<file path="config.mk">
export PLATFORM = asap7
export DESIGN_NAME = uart_reg_responder_flat
export DESIGN_NICKNAME = d
export VERILOG_FILES = /design/src/rtl/uart_resp_pkg.sv /design/src/rtl/uart_reg_responder_if.sv /design/src/rtl/uart_resp_regfile.sv /design/src/rtl/uart_reg_responder.sv /design/src/flat_wrapper.sv
export SDC_FILE = /design/constraint.sdc
export NUM_CORES = 1
export LEC_CHECK = 0
export CORE_ASPECT_RATIO = 0.75
export CORE_MARGIN = 1
export CORE_UTILIZATION = 40
export CORNER = TC
export DETAILED_ROUTE_END_ITERATION = 7
export DONT_BUFFER_PORTS = 1
export GPL_TIMING_DRIVEN = 0
export PLACE_DENSITY = 0.65
export SLEW_MARGIN = 20
export SYNTH_ARGS = -nofsm -noshare
export SYNTH_HDL_FRONTEND = slang
export SYNTH_SLANG_ARGS = --single-unit
</file>
<file path="constraint.sdc">
# times in ps, capacitances in fF
create_clock -name clk -period 450 [get_ports clk]
set_input_delay 90 -clock clk [delete_from_list [all_inputs] [get_ports clk]]
set_output_delay 90 -clock clk [all_outputs]
set_load 5 [all_outputs]
</file>
<file path="src/rtl/uart_resp_pkg.sv">
// Shared constants, state encoding and payload types for the UART register responder.
// Optional request/response checksums are enabled by UART_RESP_CHECKSUM_EN.
package uart_resp_pkg;

   localparam logic [7:0] OP_RD       = 8'h52;
   localparam logic [7:0] OP_WR       = 8'h57;
   localparam logic [7:0] ACK         = 8'h41;
   localparam logic [7:0] NACK        = 8'h4E;
   localparam logic [7:0] STATUS_ADDR = 8'h0F;

   localparam int unsigned RESP_DEPTH = 3;
   localparam int unsigned IDX_W      = 2;

   typedef enum logic [2:0] {
      IDLE,
      GET_ADDR,
      GET_DATA,
`ifdef UART_RESP_CHECKSUM_EN
      GET_CSUM,
`endif
      EXEC,
      SEND_REQ,
      SEND_WAIT
   } state_e;

   // Received byte together with the error flags captured alongside it
   typedef struct packed {
      logic [7:0] data;
      logic [2:0] err;
   } rx_byte_t;

   function automatic int unsigned idx_width(input int unsigned n);
      return (n > 1) ? $clog2(n) : 1;
   endfunction

endpackage

</file>
<file path="src/rtl/uart_reg_responder_if.sv">
// UART-side connection of the register responder: receiver outputs in, transmitter controls out.
interface uart_reg_responder_if;

   logic [7:0] rx_data;
   logic       rx_done;
   logic [2:0] rx_error;
   logic       tx_done;
   logic       tx_active;
   logic       tx_send;
   logic [7:0] tx_data;

   // master is the UART side, slave is the responder
   modport master (
      output rx_data, rx_done, rx_error, tx_done, tx_active,
      input  tx_send, tx_data
   );

   modport slave (
      input  rx_data, rx_done, rx_error, tx_done, tx_active,
      output tx_send, tx_data
   );

endinterface

</file>
<file path="src/rtl/uart_resp_regfile.sv">
// Byte register file: synchronous write port, combinational read mux with the status byte at 0xF.
module uart_resp_regfile
   import uart_resp_pkg::*;
#(
   parameter  int unsigned NUM_REGS = 15,
   localparam int unsigned AW       = idx_width(NUM_REGS)
) (
   input  logic          clk,
   input  logic          rst,
   input  logic          we,
   input  logic [AW-1:0] waddr,
   input  logic [7:0]    wdata,
   input  logic [7:0]    raddr,
   input  logic [7:0]    status_in,
   output logic [7:0]    rdata_c,
   output logic [7:0]    ctrl_out
);

   logic [7:0] regs [NUM_REGS];

   always_ff @(posedge clk) begin
      if (rst) begin
         regs <= '{default: '0};
      end else if (we) begin
         regs[waddr] <= wdata;
      end
   end

   always_comb begin
      rdata_c = '0;
      if (raddr == STATUS_ADDR) begin
         rdata_c = status_in;
      end else if (raddr < 8'(NUM_REGS)) begin
         rdata_c = regs[raddr[AW-1:0]];
      end
   end

   assign ctrl_out = regs[0];

endmodule

</file>
<file path="src/rtl/uart_reg_responder.sv">
// Host-driven register port over UART: parses read/write frames and answers with ACK/data or NACK.
// Define UART_RESP_CHECKSUM_EN to add XOR checksums to requests and ACK responses.
module uart_reg_responder
   import uart_resp_pkg::*;
#(
   parameter  int unsigned NUM_REGS       = 15,
   parameter  int unsigned TIMEOUT_CYCLES = 1_000_000,
   localparam int unsigned AW             = idx_width(NUM_REGS),
   localparam int unsigned TW             = $clog2(TIMEOUT_CYCLES + 1)
) (
   input  logic                clk,
   input  logic                rst,
   uart_reg_responder_if.slave uart,
   input  logic [7:0]          status_in,
   output logic [7:0]          ctrl_out,
   output logic                busy
);

   state_e state_q, state_nxt;

   logic     rx_done_q, rx_evt_q, tx_done_q, tx_evt_q;
   rx_byte_t rx_q;

   logic                              wr_q, wr_nxt;
   logic [7:0]                        addr_q, addr_nxt;
   logic [7:0]                        data_q, data_nxt;
   logic [RESP_DEPTH-1:0][7:0]        resp_q, resp_nxt;
   logic [IDX_W-1:0]                  len_q, len_nxt;
   logic [IDX_W-1:0]                  idx_q, idx_nxt;
   logic [TW-1:0]                     tmo_q, tmo_nxt;
`ifdef UART_RESP_CHECKSUM_EN
   logic [7:0]                        csum_q, csum_nxt;
`endif
   logic                              we, nack, get_state;
   logic [7:0]                        rdata_c;

   uart_resp_regfile #(.NUM_REGS(NUM_REGS)) u_regfile (
      .clk       (clk),
      .rst       (rst),
      .we        (we),
      .waddr     (addr_q[AW-1:0]),
      .wdata     (data_q),
      .raddr     (addr_q),
      .status_in (status_in),
      .rdata_c   (rdata_c),
      .ctrl_out  (ctrl_out)
   );

   // Rising-edge detection of the UART done flags; the byte is latched with its event
   always_ff @(posedge clk) begin
      if (rst) begin
         rx_done_q <= 1'b0;
         rx_evt_q  <= 1'b0;
         rx_q      <= '0;
         tx_done_q <= 1'b0;
         tx_evt_q  <= 1'b0;
      end else begin
         rx_done_q <= uart.rx_done;
         rx_evt_q  <= uart.rx_done & ~rx_done_q;
         if (uart.rx_done & ~rx_done_q) begin
            rx_q <= '{data: uart.rx_data, err: uart.rx_error};
         end
         tx_done_q <= uart.tx_done;
         tx_evt_q  <= uart.tx_done & ~tx_done_q;
      end
   end

   always_comb begin
      get_state = (state_q == GET_ADDR) || (state_q == GET_DATA)
`ifdef UART_RESP_CHECKSUM_EN
                  || (state_q == GET_CSUM)
`endif
                  ;
   end

   always_comb begin
      state_nxt = state_q;
      wr_nxt    = wr_q;
      addr_nxt  = addr_q;
      data_nxt  = data_q;
      resp_nxt  = resp_q;
      len_nxt   = len_q;
      idx_nxt   = idx_q;
      tmo_nxt   = '0;
      we        = 1'b0;
      nack      = 1'b0;
`ifdef UART_RESP_CHECKSUM_EN
      csum_nxt  = csum_q;
`endif
      case (state_q)
         IDLE: begin
            if (rx_evt_q) begin
               if (rx_q.err != '0 || (rx_q.data != OP_RD && rx_q.data != OP_WR)) begin
                  nack = 1'b1;
               end else begin
                  wr_nxt    = (rx_q.data == OP_WR);
                  state_nxt = GET_ADDR;
`ifdef UART_RESP_CHECKSUM_EN
                  csum_nxt  = rx_q.data;
`endif
               end
            end
         end
         GET_ADDR: begin
            if (rx_evt_q) begin
               if (rx_q.err != '0) begin
                  nack = 1'b1;
               end else begin
                  addr_nxt = rx_q.data;
`ifdef UART_RESP_CHECKSUM_EN
                  csum_nxt  = csum_q ^ rx_q.data;
                  state_nxt = wr_q ? GET_DATA : GET_CSUM;
`else
                  state_nxt = wr_q ? GET_DATA : EXEC;
`endif
               end
            end
         end
         GET_DATA: begin
            if (rx_evt_q) begin
               if (rx_q.err != '0) begin
                  nack = 1'b1;
               end else begin
                  data_nxt = rx_q.data;
`ifdef UART_RESP_CHECKSUM_EN
                  csum_nxt  = csum_q ^ rx_q.data;
                  state_nxt = GET_CSUM;
`else
                  state_nxt = EXEC;
`endif
               end
            end
         end
`ifdef UART_RESP_CHECKSUM_EN
         GET_CSUM: begin
            if (rx_evt_q) begin
               if (rx_q.err != '0 || rx_q.data != csum_q) begin
                  nack = 1'b1;
               end else begin
                  state_nxt = EXEC;
               end
            end
         end
`endif
         EXEC: begin
            idx_nxt     = '0;
            state_nxt   = SEND_REQ;
            resp_nxt[0] = ACK;
            if (wr_q) begin
               if (addr_q < 8'(NUM_REGS)) begin
                  we      = 1'b1;
                  len_nxt = IDX_W'(1);
`ifdef UART_RESP_CHECKSUM_EN
                  resp_nxt[1] = ACK;
                  len_nxt     = IDX_W'(2);
`endif
               end else begin
                  nack = 1'b1;
               end
            end else if (addr_q < 8'(NUM_REGS) || addr_q == STATUS_ADDR) begin
               resp_nxt[1] = rdata_c;
               len_nxt     = IDX_W'(2);
`ifdef UART_RESP_CHECKSUM_EN
               resp_nxt[2] = ACK ^ rdata_c;
               len_nxt     = IDX_W'(3);
`endif
            end else begin
               nack = 1'b1;
            end
         end
         SEND_REQ: begin
            if (uart.tx_active) begin
               state_nxt = SEND_WAIT;
            end
         end
         SEND_WAIT: begin
            if (tx_evt_q) begin
               if (idx_q + IDX_W'(1) < len_q) begin
                  idx_nxt   = idx_q + IDX_W'(1);
                  state_nxt = SEND_REQ;
               end else begin
                  idx_nxt   = '0;
                  state_nxt = IDLE;
               end
            end
         end
         default: state_nxt = IDLE;
      endcase

      // A byte in the same cycle as expiry wins; the counter stays cleared
      if (get_state && !rx_evt_q) begin
         if (tmo_q == TW'(TIMEOUT_CYCLES)) begin
            tmo_nxt   = tmo_q;
            state_nxt = IDLE;
         end else begin
            tmo_nxt = tmo_q + TW'(1);
         end
      end

      if (nack) begin
         resp_nxt[0] = NACK;
         len_nxt     = IDX_W'(1);
         idx_nxt     = '0;
         state_nxt   = SEND_REQ;
      end
   end

   always_ff @(posedge clk) begin
      if (rst) begin
         state_q      <= IDLE;
         wr_q         <= 1'b0;
         addr_q       <= '0;
         data_q       <= '0;
         resp_q       <= '0;
         len_q        <= '0;
         idx_q        <= '0;
         tmo_q        <= '0;
`ifdef UART_RESP_CHECKSUM_EN
         csum_q       <= '0;
`endif
         uart.tx_send <= 1'b0;
         uart.tx_data <= '0;
         busy         <= 1'b0;
      end else begin
         state_q      <= state_nxt;
         wr_q         <= wr_nxt;
         addr_q       <= addr_nxt;
         data_q       <= data_nxt;
         resp_q       <= resp_nxt;
         len_q        <= len_nxt;
         idx_q        <= idx_nxt;
         tmo_q        <= tmo_nxt;
`ifdef UART_RESP_CHECKSUM_EN
         csum_q       <= csum_nxt;
`endif
         uart.tx_send <= (state_nxt == SEND_REQ);
         if (state_nxt == SEND_REQ) begin
            uart.tx_data <= resp_nxt[idx_nxt];
         end
         busy         <= (state_nxt != IDLE);
      end
   end

endmodule
</file>
<file path="src/flat_wrapper.sv">
// flat-port wrapper written by rule: the top's interface ports become plain ports
module uart_reg_responder_flat import uart_resp_pkg::*;
#(
   parameter  int unsigned NUM_REGS       = 15,
   parameter  int unsigned TIMEOUT_CYCLES = 1_000_000,
   localparam int unsigned AW             = idx_width(NUM_REGS),
   localparam int unsigned TW             = $clog2(TIMEOUT_CYCLES + 1)
)
  (clk, rst, status_in, ctrl_out, busy, uart_rx_data, uart_rx_done, uart_rx_error, uart_tx_done, uart_tx_active, uart_tx_send, uart_tx_data);
  uart_reg_responder_if uart_i ();
  input  logic clk;
  input  logic rst;
  input  logic [7:0] status_in;
  output logic [7:0] ctrl_out;
  output logic busy;
  input wire logic [$bits(uart_i.rx_data)-1:0] uart_rx_data;
  input wire logic [$bits(uart_i.rx_done)-1:0] uart_rx_done;
  input wire logic [$bits(uart_i.rx_error)-1:0] uart_rx_error;
  input wire logic [$bits(uart_i.tx_done)-1:0] uart_tx_done;
  input wire logic [$bits(uart_i.tx_active)-1:0] uart_tx_active;
  output wire logic [$bits(uart_i.tx_send)-1:0] uart_tx_send;
  output wire logic [$bits(uart_i.tx_data)-1:0] uart_tx_data;
  assign uart_i.rx_data = uart_rx_data;
  assign uart_i.rx_done = uart_rx_done;
  assign uart_i.rx_error = uart_rx_error;
  assign uart_i.tx_done = uart_tx_done;
  assign uart_i.tx_active = uart_tx_active;
  assign uart_tx_send = uart_i.tx_send;
  assign uart_tx_data = uart_i.tx_data;
  uart_reg_responder #(.NUM_REGS(NUM_REGS), .TIMEOUT_CYCLES(TIMEOUT_CYCLES)) u_core (.clk(clk), .rst(rst), .uart(uart_i), .status_in(status_in), .ctrl_out(ctrl_out), .busy(busy));
endmodule
</file>
==> impl_metrics.py, run 1 <==
metrics = {
    "global_route": {
        "grt_usage_pct": 9.548,
        "grt_pass1_vias": 8866,
        "grt.m2_usage_pct": 26.30,
        "grt_max_degree": 25,
        "grt-busiest-layer": "M2",
        "grt_pass1_wl_mm": 5.216,
        "grt_use_m3_pct": 16.31,
        "gr-usage-m4_pct": 2.348,
        "overflow": 0,
    },
    "synthesis": {
        "yosys_most_used_dff": "DFFHQNx1",
        "synthTopCellsByCount": "205 x DFFHQNx1, 183 x OA211x2, 172 x NAND2x1",
        "async_flop_share_pct": 0,
        "synth.top_cells.by_area": "DFFHQNx1 42%, OA211x2 15%, NAND2x1 11%, AO21x1 5.0%, BUFx2 4.5%",
        "synth_nets": 1157,
        "yosysSeqAreaShare_pct": 41.81,
        "ys_warn_count": 1,
        "postSynthCellCount": 1133,
        "synth_cell_types": 30,
        "ys_ff_latch": 205,
        "syn_area_per_cell_um2": 0.1262,
        "netlist.area_leader.share_pct": 41.81,
        "yosysTopAreaCell": "DFFHQNx1",
        "syn_area_um2": 143.0,
        "synth_most_common_cell": "DFFHQNx1",
    },
    "worst_setup_path": {
        "critPathRequiredTime_ps": 516,
        "path_common_cell": "BUFx2",
        "slowest_stage": "BUFx2",
        "critPathKind": "register to register",
        "cp.arrival_ps": 460,
        "critPathBufInv": 5,
        "cp_max_fo": 10,
        "worst_path_largest_cell_delay_ps": 52,
        "cp_cell_sequence": "BUFx2 > BUFx2 > BUFx2 > BUFx2 > BUFx2 > OA211x2 > OAI21x1 > AO32x1 > NOR2x1",
        "path_delay_family": "buffers and inverters",
        "start_kind": "register",
        "end_kind": "register",
    },
    "sta": {
        "fin_ws_ps": 55.53,
        "tightestPinTransition_ps": 107.1,
        "post-route-period-util_pct": 87.66,
        "slew_viol_final": 0,
        "setup_violations": 0,
        "fin_worst_skew_ps": 8.857,
        "fin_crit_ps": 394.5,
        "final-hold-violation-count": 0,
        "slew_headroom_pct": 66.54,
        "rsz0062_at_grt": "false",
        "fmax_mhz": 2535,
        "tns_ps": 0,
    },
    "power_and_ir_drop": {
        "leakagePower_nw": 152.7,
        "comb_power_share_pct": 4.6,
        "pwr-share-clk_pct": 39.2,
        "p_switching_mw": 0.2229,
        "ir_drop_mv": 3.219,
        "p_sw_share_pct": 22.71,
        "total_power_mw": 0.9816,
        "pwr-share-seq_pct": 56.2,
        "internal_power_mw": 0.7586,
        "power.density_mw_per_mm2": 6508,
    },
    "hold_path": {
        "hold_path.class": "input port to register",
    },
    "cts": {
        "cts_buffer_depth": 3,
        "cts_max_level": 1,
        "ctsResizeCount": 0,
        "cts_root_buf": "BUFx8",
        "clkTransAtPathRegs_ps": 18,
        "numCtsBuffers": 13,
        "ctsHoldBuffers": 0,
        "clock_latency_ps": 82,
        "cts_tree": "done",
        "cts_sinks": 205,
        "post-cts-setup-buffer-count": 0,
    },
    "finish": {
        "layoutNonFillerInstCount": 1272,
        "diodes": 0,
        "fin_nets": 1172,
        "syn2layout_area_growth_pct": 5.507,
        "final_area_um2": 150.8,
        "fillCellCount": 1729,
        "drive_gt1_share_pct": 32.12,
    },
    "detailed_routing": {
        "drt-initial-drc-count": 300,
        "num_vias": 10498,
        "dr_wl_m3_mm": 1.489,
        "dr_wl_m4_um": 431,
        "drtPass1Iterations": 4,
        "drc": 0,
        "drt_wl_total_mm": 3.568,
        "wl_m2_mm": 1.521,
        "drtAntennaViolNets": 0,
        "via_per_inst": 8.253,
        "routedWlPerCell_um": 2.805,
    },
    "floorplan": {
        "die_w_um": 23.83,
        "core.rowCount": 60,
        "io_pins": 42,
        "die_area_um2": 437.8,
        "initial_core_util_pct": 40.55,
        "die_h_um": 18.37,
        "fp.coreArea_um2": 352.5,
    },
    "placement": {
        "numPortBuffers": 0,
        "dp_hpwl_mm": 2.589,
        "place_inst": 1253,
        "place_area_um2": 146.5,
        "gp_congestion": 0.6210,
        "pre_cts_slack_ps": 59.62,
    },
    "job": {
        "drv_cap": 0,
    },
    "outcome": {
        "status": "finished, final reports clean",
    },
}
==> power groups by stage <==
stage / Sequential [mW] / Combinational (mW) / Clock (mW)
final: 0.551 / 0.0451 / 0.385
after global routing: 0.550 / 0.0473 / 0.402
after CTS: 0.553 / 0.0450 / 0.387
after detailed placement: 0.570 / 0.0449 / 0
after global placement: 0.570 / 0.0448 / 0
after floorplan: 0.569 / 0.0378 / 0
==> cell type report <==
cell class                 instances  area (µm²)  share of cell area [%]
buffer                            89       6.503                   4.311
clock buffer                      16       4.126                   2.735
clock inverter                     3      0.2479                  0.1643
inverter                         144       6.299                   4.176
multi-input combinational        695       70.39                   46.67
sequential                       205       59.78                   39.63
tap                              120       3.499                   2.320
==> cells in the final DEF, fill, tap and decap left out, types with 10 or more instances in the layout <==
master / count
AO221x1: 13
NOR2x1: 35
DFFHQNx1: 205
OAI21x1: 13
OA211x2: 183
INVx1: 144
BUFx2: 89
BUFx16f: 10
NAND2x1: 172
AND3x1: 34
OA21x2: 12
OR2x2: 19
OR3x1: 23
AO32x1: 11
AND2x2: 39
AO21x1: 81
==> worst reg2reg max path: stages (launching register included) <==
cell	delay, ps
DFFHQNx1	50
BUFx2	37
BUFx2	50
BUFx2	54
BUFx2	50
BUFx2	46
OA211x2	36
OAI21x1	12
AO32x1	35
NOR2x1	11
==> state kept, by name, summed over array words and instances (netlist names) <==
signal                     flops
u_core.addr_q                  8
u_core.busy                    1
u_core.data_q                  8
u_core.idx_q                   2
u_core.len_q                   2
u_core.resp_q                 16
u_core.rx_done_q               1
u_core.rx_evt_q                1
u_core.rx_q                   11
u_core.state_q                 3
u_core.tmo_q                  20
u_core.tx_done_q               1
u_core.tx_evt_q                1
u_core.u_regfile.ctrl_out      8
u_core.u_regfile.regs        112
u_core.uart.tx_data            8
u_core.uart.tx_send            1
u_core.wr_q                    1
==> worst paths after layout <==
check | from | endpoint | slack [ps] | cells after the start
min reg2reg | u_core.tx_done_q | u_core.tx_evt_q | 49 | 1
max reg2reg | u_core.addr_q[1] | u_core.resp_q[13] | 56 | 9
min | uart_rx_done | u_core.rx_evt_q | 10 | 1
max | u_core.addr_q[1] | u_core.resp_q[13] | 56 | 9
==> metal layers <==
metal	part of all wire, %	up-vias
M1	-	3907
M3	42	701
M5	3.4	4
M4	12	62
M6	0.028	0
M2	43	5824
M7	0	-
==> logic make-up (layout without fill, tap and decap cells) <==
| kind of cell | Yosys count | in the layout | synth area share [%] |
|---|---|---|---|
| buffers and inverters | 233 | 252 | 8.954 |
| AND/OR/NAND/NOR | 354 | 354 | 22.23 |
| flip-flops | 205 | 205 | 41.81 |
| AO/OA/AOI/OAI | 335 | 335 | 26.33 |
| XOR/XNOR | 6 | 6 | 0.6731 |
==> stage by stage <==
stage	hold slack (ps)	util, %
CTS	6.253	42.79
global route	5.582	42.79
floorplan	48.37	-
detailed placement	49.19	41.55
finish	10.29	42.79
global placement	50.73	41.55
(Power assumes the default switching activity.)
==> run 2: changes to the inputs <==
--- a/config.mk
+++ b/config.mk
@@ -6,4 +6,6 @@
 export NUM_CORES = 1
 export LEC_CHECK = 0
+export CELL_PAD_IN_SITES_DETAIL_PLACEMENT = 1
+export CELL_PAD_IN_SITES_GLOBAL_PLACEMENT = 1
 export CORE_ASPECT_RATIO = 0.75
 export CORE_MARGIN = 1
@@ -12,6 +14,5 @@
 export DETAILED_ROUTE_END_ITERATION = 7
 export DONT_BUFFER_PORTS = 1
-export GPL_TIMING_DRIVEN = 0
-export PLACE_DENSITY = 0.65
+export PLACE_DENSITY = 0.75
 export SLEW_MARGIN = 20
 export SYNTH_ARGS = -nofsm -noshare
==> constraint.sdc (replaced) <==
# times in ps, capacitances in fF
create_clock -name clk -period 450 [get_ports clk]
set_input_delay 90 -clock clk [delete_from_list [all_inputs] [get_ports clk]]
set_output_delay 90 -clock clk [all_outputs]
set_load 2 [all_outputs]
==> impl_metrics.py, run 2 (same netlist as run 1, synthesis figures left out) <==
metrics = {
    "outcome": {
        "status": "finished, final reports clean",
    },
    "sta": {
        "setup_violations": 0,
        "slew_viol_final": 0,
        "post-route-period-util_pct": 88.16,
        "rsz0062_at_grt": "false",
        "fin_ws_ps": 53.27,
        "fin_worst_skew_ps": 6.871,
        "tns_ps": 0,
        "final-hold-violation-count": 0,
        "slew_headroom_pct": 42.54,
        "tightestPinTransition_ps": 183.9,
        "fmax_mhz": 2521,
        "fin_crit_ps": 396.7,
    },
    "placement": {
        "pre_cts_slack_ps": 61.39,
        "numPortBuffers": 0,
        "dp_hpwl_mm": 2.258,
        "gp_congestion": 0.5698,
    },
    "power_and_ir_drop": {
        "pwr-share-clk_pct": 39.8,
        "pwr-share-seq_pct": 56.3,
        "ir_drop_mv": 4.995,
        "internal_power_mw": 0.7677,
        "p_switching_mw": 0.2105,
        "leakagePower_nw": 145.1,
        "p_sw_share_pct": 21.51,
        "comb_power_share_pct": 3.8,
        "power.density_mw_per_mm2": 6709,
    },
    "detailed_routing": {
        "drtAntennaViolNets": 0,
        "dr_wl_m3_mm": 1.454,
        "dr_wl_m4_um": 273,
        "drtPass1Iterations": 4,
        "num_vias": 9791,
        "routedWlPerCell_um": 2.675,
        "highest_layer": "M5",
        "drt-initial-drc-count": 304,
        "drc": 0,
        "via_per_inst": 8.180,
        "drt_wl_total_mm": 3.202,
        "wl_m2_mm": 1.413,
    },
    "cts": {
        "numCtsBuffers": 12,
        "cts_root_buf": "BUFx8",
        "cts_tree": "done",
        "cts_buffer_depth": 3,
        "ctsHoldBuffers": 0,
        "post-cts-setup-buffer-count": 0,
        "cts_max_level": 1,
        "clkTransAtPathRegs_ps": 19,
        "cts_sinks": 205,
        "ctsResizeCount": 0,
        "clock_latency_ps": 80,
    },
    "floorplan": {
        "fp.coreArea_um2": 352.5,
        "core.rowCount": 60,
        "die_h_um": 18.37,
        "die_w_um": 23.83,
        "initial_core_util_pct": 40.55,
        "io_pins": 42,
        "die_area_um2": 437.8,
    },
    "global_route": {
        "grt_max_degree": 60,
        "grt_usage_pct": 8.585,
        "grt_pass1_wl_mm": 4.809,
        "overflow": 0,
        "grt_pass1_vias": 8699,
    },
    "worst_setup_path": {
        "cp.arrival_ps": 461,
        "cp_max_fo": 10,
        "critPathKind": "register to register",
        "critPathRequiredTime_ps": 514,
        "end_kind": "register",
        "start_kind": "register",
    },
    "finish": {
        "fillCellCount": 2124,
        "syn2layout_area_growth_pct": 1.999,
        "final_common_cell": "DFFHQNx1",
        "largest_reg_flops": 112,
        "fin_nets": 1095,
        "largest_register": "u_core.u_regfile.regs",
        "layout_common_cells": "204 x DFFHQNx1, 183 x OA211x2, 172 x NAND2x1",
        "drive_gt1_share_pct": 27.58,
        "top_regs": "u_core.u_regfile.regs (112), u_core.tmo_q (20), u_core.resp_q (16)",
        "diodes": 0,
    },
    "job": {
        "drv_cap": 0,
    },
    "hold_path": {
        "hold_path.class": "input port to register",
    },
}
[run 2: final cells by class]
type	count	area, µm²	area share (%)
Multi-Input combinational cell	695	70.39	48.27
Sequential cell	205	59.81	41.01
Inverter	144	6.328	4.339
Clock buffer	20	4.549	3.119
Tap cell	120	3.499	2.400
Timing Repair Buffer	13	1.254	0.8598
[run 2: power by group through the flow]
| stage | registers, mW | clock network (mW) | logic [mW] |
|---|---|---|---|
| floorplan | 0.569 | 0 | 0.0365 |
| global placement | 0.571 | 0 | 0.0373 |
| detailed placement | 0.571 | 0 | 0.0375 |
| CTS | 0.553 | 0.394 | 0.0376 |
| global route | 0.551 | 0.408 | 0.0395 |
| finish | 0.551 | 0.390 | 0.0376 |
[run 2: path summary, 6_finish.rpt]
check                                  startpoint                endpoint  slack (ps)  cells past startpoint
worst max-delay path            u_core.state_q[0]  u_core.uart.tx_data[6]          53                      7
worst min-delay path                          rst             u_core.wr_q           4                      1
worst max register to register  u_core.state_q[0]  u_core.uart.tx_data[6]          53                      7
worst min register to register   u_core.tx_done_q         u_core.tx_evt_q          50                      1
[run 2: worst max-delay path: stages, from the launching register on]
cell and delay, ps:
DFFHQNx1 85, NOR2x1 35, OR3x1 37, AOI211x1 53, AO21x1 55, OA31x2 56
AND3x1 31, AO32x1 25
[run 2: stage by stage]
| step | power [mW] | cell area, µm² | std cells | hold slack (ps) | util (%) |
|---|---|---|---|---|---|
| after floorplan | 0.6058 | 143.0 | 1133 | 48.37 | - |
| final | 0.9784 | 145.8 | 1197 | 3.914 | 41.36 |
| after global placement | 0.6081 | 141.3 | 1177 | 49.43 | 40.07 |
| after detailed placement | 0.6083 | 141.3 | 1177 | 49.61 | 40.07 |
| after CTS | 0.9841 | 145.8 | 1197 | 1.165 | 41.36 |
| after global routing | 0.9981 | 145.8 | 1197 | 1.028 | 41.36 |
[run 2: layer usage]
metal | up-vias | global-route usage [%]
M7 | - | 0
M6 | 0 | 0
M5 | 0 | 1.240
M4 | 48 | 1.983
M3 | 507 | 16.05
M2 | 5481 | 22.76
M1 | 3755 | -
==> run 3: changes to the inputs <==
==> constraint.sdc (replaced) <==
# times in ps, capacitances in fF
create_clock -name clk -period 450 [get_ports clk]
set_input_delay 67.5 -clock clk [delete_from_list [all_inputs] [get_ports clk]]
set_output_delay 67.5 -clock clk [all_outputs]
set_load 2 [all_outputs]
==> impl_metrics.py, run 3 (same netlist as run 1, synthesis figures left out) <==
metrics = {
    "sta": {
        "fin_hold_ws_ps": 2.696,
        "setup_violations": 0,
        "tns_ps": 0,
        "fin_worst_skew_ps": 6.741,
        "final-hold-violation-count": 0,
        "fmax_mhz": 2514,
        "fin_ws_ps": 52.29,
        "slew_headroom_pct": 42.22,
        "rsz0062_at_grt": "false",
        "slew_viol_final": 0,
        "tightestPinTransition_ps": 184.9,
        "post-route-period-util_pct": 88.38,
        "fin_crit_ps": 397.7,
    },
    "cts": {
        "cts_buffer_depth": 3,
        "cts_sinks": 205,
        "clkTransAtPathRegs_ps": 19,
        "cts_max_level": 1,
        "cts_root_buf": "BUFx8",
        "numCtsBuffers": 12,
        "cts_tree": "done",
        "clock_latency_ps": 80,
    },
    "detailed_routing": {
        "drtAntennaViolNets": 0,
        "drt-initial-drc-count": 299,
        "num_vias": 9839,
        "routedWlPerCell_um": 2.672,
        "via_per_inst": 8.131,
        "drc": 0,
        "drt_wl_total_mm": 3.233,
        "drtPass1Iterations": 4,
    },
    "finish": {
        "syn2layout_area_growth_pct": 2.662,
        "fin_nets": 1108,
        "layout_common_cells": "204 x DFFHQNx1, 183 x OA211x2, 172 x NAND2x1",
        "largest_register": "u_core.u_regfile.regs",
        "utilization_pct": 41.63,
        "largest_reg_flops": 112,
        "fillCellCount": 2132,
        "diodes": 0,
        "top_regs": "u_core.u_regfile.regs (112), u_core.tmo_q (20), u_core.resp_q (16)",
        "final_common_cell": "DFFHQNx1",
        "drive_gt1_share_pct": 28.44,
    },
    "hold_path": {
        "worstHoldPathCells": 2,
        "hold_path.class": "input port to register",
        "hold_path_end": "u_core.resp_q[5]",
        "hp-start": "rst",
    },
    "worst_setup_path": {
        "end_kind": "register",
        "ff2ff_setup_slack_ps": 52,
        "slowest_stage": "DFFHQNx1",
        "cp.arrival_ps": 462,
        "worst_path_largest_cell_delay_ps": 85,
        "rr_worst_depth": 7,
        "r2r_end": "u_core.uart.tx_data[6]",
        "start_kind": "register",
        "critPathKind": "register to register",
        "cp_cell_sequence": "NOR2x1 > OR3x1 > AOI211x1 > AO21x1 > OA31x2 > AND3x1 > AO32x1",
        "critPathRequiredTime_ps": 514,
        "r2r-start": "u_core.state_q[0]",
        "cp_max_fo": 10,
    },
    "placement": {
        "numPortBuffers": 0,
        "dp_hpwl_mm": 2.258,
        "pre_cts_slack_ps": 61.39,
        "gp_congestion": 0.5698,
    },
    "job": {
        "drv_cap": 0,
    },
    "global_route": {
        "gr-usage-m4_pct": 1.974,
        "grt.m2_usage_pct": 22.86,
        "grt_pass1_vias": 8715,
        "overflow": 0,
        "grt_pass1_wl_mm": 4.822,
        "grt_usage_pct": 8.610,
        "grt-busiest-layer": "M2",
        "grt_use_m3_pct": 16.08,
        "grt_max_degree": 60,
    },
    "outcome": {
        "status": "finished, final reports clean",
    },
    "power_and_ir_drop": {
        "leakagePower_nw": 146.0,
        "pwr-share-clk_pct": 39.8,
        "p_sw_share_pct": 21.67,
        "power.density_mw_per_mm2": 6692,
        "pwr-share-seq_pct": 56.1,
        "total_power_mw": 0.9822,
        "comb_power_share_pct": 4.1,
        "p_switching_mw": 0.2129,
        "internal_power_mw": 0.7691,
        "ir_drop_mv": 4.987,
    },
    "floorplan": {
        "die_area_um2": 437.8,
        "die_h_um": 18.37,
        "initial_core_util_pct": 40.55,
        "io_pins": 42,
        "die_w_um": 23.83,
        "fp.coreArea_um2": 352.5,
        "core.rowCount": 60,
    },
}
run 3: through the flow:
stage                     cell area (µm²)  cells
after floorplan                     143.0   1133
after global placement              141.3   1177
after detailed placement            141.3   1177
after CTS                           146.0   1200
after global routing                146.8   1210
final                               146.8   1210
run 3: timing repair:
item	4_1_cts	5_1_grt
gates resized for setup	0	0
hold buffers	3	10
setup buffers	0	0
hold endpoints to repair	17	10
run 3: area by class of cell:
cell class | instances | area (µm²) | share of cell area (%)
repair buffers | 26 | 2.202 | 1.500
well taps | 120 | 3.499 | 2.384
multi-input cells | 695 | 70.39 | 47.96
inverters | 144 | 6.328 | 4.311
flip-flops and latches | 205 | 59.81 | 40.75
clock buffers | 20 | 4.549 | 3.099
run 3: critical path: cells and delay by family, from the launching register on:
kind	cells	cell delay [ps]
flops	1	85
simple gates	3	104
compound gates	4	189
run 3: how the worst max path moves through the flow:
| stage | start | to | slack, ps | cells past startpoint |
|---|---|---|---|---|
| 4_1_cts | u_core.state_q[0] | u_core.uart.tx_data[6] | 60 | 7 |
| 3_5_place_dp | u_core.tmo_q[0] | u_core.tmo_q[18] | 61 | 7 |
| 2_1_floorplan | u_core.tmo_q[0] | u_core.tmo_q[18] | 81 | 7 |
| 5_1_grt | u_core.state_q[0] | u_core.uart.tx_data[6] | 43 | 7 |
| 3_3_place_gp | u_core.state_q[0] | u_core.uart.tx_data[6] | 64 | 7 |
| 6_report | u_core.state_q[0] | u_core.uart.tx_data[6] | 52 | 7 |
run 3: metal layers:
metal | share of wire, % | wire length (µm)
M6 | 0 | 0
M2 | 45 | 1444
M4 | 7.9 | 254
M3 | 45 | 1469
M5 | 2.0 | 64
M7 | 0 | 0
run 3: power groups by stage:
| stage | combinational, mW | sequential, mW | clock [mW] |
|---|---|---|---|
| after floorplan | 0.0365 | 0.569 | 0 |
| after global placement | 0.0373 | 0.571 | 0 |
| after detailed placement | 0.0375 | 0.571 | 0 |
| after CTS | 0.0390 | 0.553 | 0.394 |
| after global routing | 0.0426 | 0.551 | 0.408 |
| final | 0.0405 | 0.551 | 0.390 |
